--- src/rtl/conv_window_gen.sv ---
// conv_window_gen: line-buffered 5x5 sliding-window generator with valid/ready.
// Define CONV_WINDOW_STRIDE2_EN to emit only windows on even coordinates.
module conv_window_gen #(
  parameter int BITWIDTH = 16,
  parameter int IMG_W    = 28,
  parameter int IMG_H    = 28
) (
  input  logic                                 clk,
  input  logic                                 rst_n,
  input  logic signed [BITWIDTH-1:0]           in_pixel,
  input  logic                                 in_valid,
  output logic                                 in_ready,
  output logic signed [4:0][4:0][BITWIDTH-1:0] map_block,
  output logic                                 out_valid,
  input  logic                                 out_ready,
  output logic                                 out_last
);
  localparam int CW = $clog2(IMG_W);
  localparam int RW = $clog2(IMG_H);
  localparam logic [CW-1:0] C_LAST = CW'(IMG_W - 1);
  localparam logic [RW-1:0] R_LAST = RW'(IMG_H - 1);
  localparam logic [CW-1:0] C_MIN  = CW'(4);
  localparam logic [RW-1:0] R_MIN  = RW'(4);

  typedef logic [BITWIDTH-1:0] pix_t;
  typedef logic [4:0][4:0][BITWIDTH-1:0] win_t;

  pix_t          lb_q [4][IMG_W];
  win_t          win_q, win_d;
  win_t          map_q;
  logic [CW-1:0] c_q, c_d;
  logic [RW-1:0] r_q, r_d;
  logic          ov_q, ol_q;
  logic          in_fire, out_fire;
  logic          at_win, is_last, emit;

  assign in_ready  = !ov_q || out_ready;
  assign in_fire   = in_valid && in_ready;
  assign out_fire  = ov_q && out_ready;
  assign map_block = map_q;
  assign out_valid = ov_q;
  assign out_last  = ol_q;

`ifdef CONV_WINDOW_STRIDE2_EN
  localparam logic [CW-1:0] C_FIN = CW'(((IMG_W - 1) / 2) * 2);
  localparam logic [RW-1:0] R_FIN = RW'(((IMG_H - 1) / 2) * 2);
  assign at_win  = (r_q >= R_MIN) && (c_q >= C_MIN)
                && !r_q[0] && !c_q[0];
  assign is_last = (r_q == R_FIN) && (c_q == C_FIN);
`else
  assign at_win  = (r_q >= R_MIN) && (c_q >= C_MIN);
  assign is_last = (r_q == R_LAST) && (c_q == C_LAST);
`endif

  assign emit = in_fire && at_win;

  always_comb begin
    c_d = c_q + 1'b1;
    r_d = r_q;
    if (c_q == C_LAST) begin
      c_d = '0;
      r_d = (r_q == R_LAST) ? '0 : r_q + 1'b1;
    end
  end

  // Row i of the incoming column is image row r-4+i.
  always_comb begin
    win_d = win_q;
    for (int i = 0; i < 5; i++) begin
      for (int j = 0; j < 4; j++) begin
        win_d[i][j] = win_q[i][j+1];
      end
    end
    for (int i = 0; i < 4; i++) begin
      win_d[i][4] = lb_q[i][c_q];
    end
    win_d[4][4] = in_pixel;
  end

  always_ff @(posedge clk) begin
    if (in_fire) begin
      for (int k = 0; k < 3; k++) begin
        lb_q[k][c_q] <= lb_q[k+1][c_q];
      end
      lb_q[3][c_q] <= in_pixel;
    end
  end

  always_ff @(posedge clk or negedge rst_n) begin
    if (!rst_n) begin
      c_q   <= '0;
      r_q   <= '0;
      win_q <= '0;
      map_q <= '0;
      ov_q  <= 1'b0;
      ol_q  <= 1'b0;
    end else begin
      if (in_fire) begin
        c_q   <= c_d;
        r_q   <= r_d;
        win_q <= win_d;
      end
      if (emit) begin
        map_q <= win_d;
        ov_q  <= 1'b1;
        ol_q  <= is_last;
      end else if (out_fire) begin
        ov_q  <= 1'b0;
        ol_q  <= 1'b0;
      end
    end
  end

endmodule

--- config.mk ---
export PLATFORM = asap7
export DESIGN_NAME = conv_window_gen
export DESIGN_NICKNAME = d
export VERILOG_FILES = /design/src/rtl/conv_window_gen.sv
export SDC_FILE = /design/constraint.sdc
export NUM_CORES = 2
export LEC_CHECK = 0
export ABC_AREA = 1
export BUFFER_PORTS_ARGS = -buffer_cell BUFx2_ASAP7_75t_R
export CAP_MARGIN = 10
export CORE_MARGIN = 1.5
export CORE_UTILIZATION = 60
export CORNER = TC
export DETAILED_ROUTE_END_ITERATION = 6
export GPL_ROUTABILITY_DRIVEN = 0
export PLACE_DENSITY = 0.8
export SLEW_MARGIN = 10
export SYNTH_ARGS = -nofsm -noshare
export SYNTH_HDL_FRONTEND = slang
export SYNTH_SLANG_ARGS = --single-unit
export TNS_END_PERCENT = 1
--- constraint.sdc ---
# times in ps, capacitances in fF
create_clock -name clk -period 350 [get_ports clk]
set_input_delay 17.5 -clock clk [delete_from_list [all_inputs] [get_ports clk]]
set_output_delay 17.5 -clock clk [all_outputs]
set_load 3 [all_outputs]
==> flow_metrics.env <==
export IMPL_layout_drive_gt1_share=0.2145
export IMPL_rsz0062_at_grt="true"
export IMPL_cts_tree="built"
export IMPL_cts_buffers=144
export IMPL_htree_levels=4
export IMPL_row_count=198
export IMPL_total_power_w=0.05383
export IMPL_drcViolationCount=0
export IMPL_max_stage_delay_ps=66
export IMPL_clkLatencyLatePin_ps=130
export IMPL_fmax_mhz=2434
export IMPL_pwr_share_comb=0.527
export IMPL_worstPathMaxFanout=28
export IMPL_swShare=0.4194
export IMPL_setup_viol=2164
export IMPL_cp_arrival_ps=514
export IMPL_seq_area_frac_synth=0.4601
export IMPL_hold_start="in_pixel[3]"
export IMPL_cts_root_buf="BUFx16f"
export IMPL_hpwlAfterDp_microns=32330
export IMPL_fillers=13140
export IMPL_power_net_switching_w=0.02257
export IMPL_setup_slack_ps=-60.87
export IMPL_cts_sinks=2524
export IMPL_ys_types=33
export IMPL_antenna_left=0
export IMPL_wl_m3_microns=23040
export IMPL_start_util=0.6048
export IMPL_slew_viol_final=0
export IMPL_syn_to_final_growth_pct=12.37
export IMPL_hold_viol=0
export IMPL_cap_violations=0
export IMPL_die_h_microns=56.83
export IMPL_crit_chain="BUFx6f, INVx13, NAND2x1, BUFx10, BUFx3, OAI21x1, OAI21x1, NAND3x1, OAI21x1, BUFx6f, AOI21x1"
export IMPL_viasPerCell=8.272
export IMPL_tightest_slew_ps=307.4
export IMPL_start_kind="flop"
export IMPL_min_path_cells=5
export IMPL_fin_crit_ps=410.9
export IMPL_outcome="finished with violations"
export IMPL_yosysTopAreaCell="DFFHQNx1"
export IMPL_synthesis_area_sq_mm=0.001739
export IMPL_p_int_w=0.03125
export IMPL_grt_pass1_vias=106600
export IMPL_fin_skew_ps=15.25
export IMPL_vias=122000
export IMPL_hp_class="in2reg"
export IMPL_post_route_period_util=1.174
export IMPL_detail_route_wl_per_cell_microns=3.138
export IMPL_io_buffers=422
export IMPL_wl_m2_microns=14110
export IMPL_synthCells=12730
export IMPL_p_seq_frac=0.331
export IMPL_avgSynthCellArea_sq_um=0.1366
export IMPL_clockBufferDepth=4
export IMPL_end_kind="flop"
export IMPL_ys_seq_elements=2524
export IMPL_coreArea_sq_mm=0.002875
export IMPL_first_pass_iters=4
export IMPL_yosysWarnings=1
export IMPL_cp_common_cell="OAI21x1"
export IMPL_synthTopCellsByArea="DFFHQNx1 (30%), DFFASRHQNx1 (16%), AOI21x1 (11%)"
export IMPL_power_density_mw_per_mm2=27550
export IMPL_ff2ff_path_depth=11
export IMPL_rrSetupSlack_ps=-61
export IMPL_grt_max_degree=231
export IMPL_antennaDiodeCount=0
export IMPL_nNetsFinal=14070
export IMPL_irDropWorstVdd_v=0.01393
export IMPL_regToRegEndpoint="lb_q[1][293]"
export IMPL_ios=423
export IMPL_violations="setup timing"
export IMPL_min_to="lb_q[3][243]"
export IMPL_drt_initial_drc_count=2561
export IMPL_final_setup_tns_ps=-65119
export IMPL_dieArea_sq_mm=0.003230
export IMPL_cpMaxStageDelayCell="DFFASRHQNx1"
export IMPL_post_place_ws_ps=-48.07
export IMPL_path_class="reg2reg"
export IMPL_p_clk_frac=0.142
export IMPL_slew_limit_headroom=0.03950
export IMPL_grt_use_total=0.1665
export IMPL_die_x_microns=56.83
export IMPL_leakage_nw=1619
export IMPL_wirelength_microns=46280
export IMPL_yosysTopAreaCellShare=0.3005
export IMPL_grt_overflow_total=0
export IMPL_required_ps=453
export IMPL_grt_pass1_wl_microns=66600
export IMPL_wl_m4_microns=7802
export IMPL_reg2reg_from="c_q[1]"
export IMPL_clk_pin_slew_ps=18
==> cell usage in the layout (no fill, tap or decap), types with 8 or more instances in the layout <==
cell type	netlist	final
OAI21x1	892	892
OR2x2	19	19
BUFx3	274	421
NAND2x1	469	465
AO21x1	971	971
BUFx10	0	60
BUFx16f	0	21
OAI22x1	239	239
BUFx12f	0	40
INVx1	1040	1024
BUFx24	0	142
AND3x1	442	440
DFFASRHQNx1	732	732
NOR3x1	114	114
INVx3	0	17
OA21x2	100	100
NOR2x2	4	14
NAND3x1	8	8
BUFx6f	22	522
BUFx8	0	11
INVx2	10	21
DFFHQNx1	1792	1792
BUFx2	785	523
TIEHIx1	1	732
NOR2x1	2001	1991
BUFx4f	14	36
AND2x2	1059	1054
AOI21x1	1705	1705
==> cells in the mapped netlist <==
library cell,number
BUFx5,9
AND2x4,1
DFFHQNx1,1792
AOI211x1,6
NOR2x2,4
XOR2x2,1
INVx2,10
OR2x2,19
INVx4,2
AOI21x1,1705
AOI22x1,1
NAND2x1,469
AND2x2,1059
OAI22x1,239
OR5x1,1
TIEHIx1,1
BUFx4f,14
BUFx4,9
DFFASRHQNx1,732
BUFx3,274
AO21x1,971
BUFx6f,22
AND3x1,442
XNOR2x2,1
OAI21x1,892
OA21x2,100
INVx1,1040
NOR3x1,114
BUFx2,785
NAND2x2,2
NOR2x1,2001
OR3x1,4
NAND3x1,8
==> power groups by stage <==
stage	clock network, W	logic (W)	registers, W
floorplan	0	0.0214	0.0178
global placement	0	0.0271	0.0180
detailed placement	0	0.0275	0.0181
CTS	0.00761	0.0279	0.0178
global route	0.00785	0.0293	0.0180
finish	0.00764	0.0284	0.0178
==> worst max-delay path: cells and delay by family, from the launching register on <==
kind	cells	cell delay [ps]
and+or+nand+nor	2	40
AOI/OAI and AO/OA	4	85
buffers and inverters	5	153
DFF	1	66
==> sequential cells by signal (all words and copies together), names as in the netlist <==
register   flops
c_q            5
lb_q        1792
map_block    400
out_last       1
out_valid      1
r_q            5
win_d        320
==> through the flow <==
step                area [sq um]  std cells  utilization  hold WS (ps)
global placement            1859      14390       0.6467         26.17
finish                      1954      14750       0.6795         21.31
floorplan                   1771      13460            -        -3.663
CTS                         1948      14740       0.6773        0.9399
detailed placement          1859      14390       0.6467         26.95
global route                1954      14750       0.6795         12.43
==> cell type report <==
class | instances | area (sq um) | share of cell area
sequential | 2524 | 800.0 | 0.4095
clock inverter | 25 | 2.420 | 0.001239
timing repair buffer | 1555 | 176.8 | 0.09051
tie | 732 | 32.02 | 0.01639
inverter | 1052 | 47.02 | 0.02407
clock buffer | 224 | 72.26 | 0.03698
tap | 596 | 17.38 | 0.008895
multi-input combinational | 8040 | 805.9 | 0.4125
==> layer usage <==
layer  track usage  part of all wire  up-vias
M6               0           0.00097        0
M7               0                 0        -
M3          0.3507              0.50    10630
M1               -                 -    42760
M4         0.04744              0.17      955
M2          0.3855              0.30    67610
M5         0.02857             0.028       38
==> kinds of logic (layout without fill, tap and decap cells) <==
family | count (synthesis) | count (layout) | share of synthesized area
other cells | 1 | 732 | 0.00002515
simple gates | 4124 | 4124 | 0.2128
compound gates | 3914 | 3914 | 0.2496
xor+xnor | 2 | 2 | 0.0001845
buf+inv | 2165 | 2856 | 0.07721
flops | 2524 | 2524 | 0.4601
==> worst max-delay path by stage <==
stage               startpoint            to  slack, ps
finish                  c_q[1]  lb_q[1][293]        -61
global route            c_q[0]    win_d[291]        -60
CTS                     c_q[0]    win_d[297]        -42
detailed placement      c_q[0]    lb_q[0][4]        -48
global placement        c_q[0]   lb_q[1][69]        -45
floorplan               c_q[3]    win_d[294]         17
==> repair_timing <==
item | in CTS | in global routing
endpoints found under the setup margin | 2003 | 2287
pin swaps | 13 | 14
setup buffers | 13 | 3
gates cloned | 8 | 7
hold buffers | 74 | 0
endpoints found under the hold margin | 1312 | 0
(Power assumes the default switching activity.)
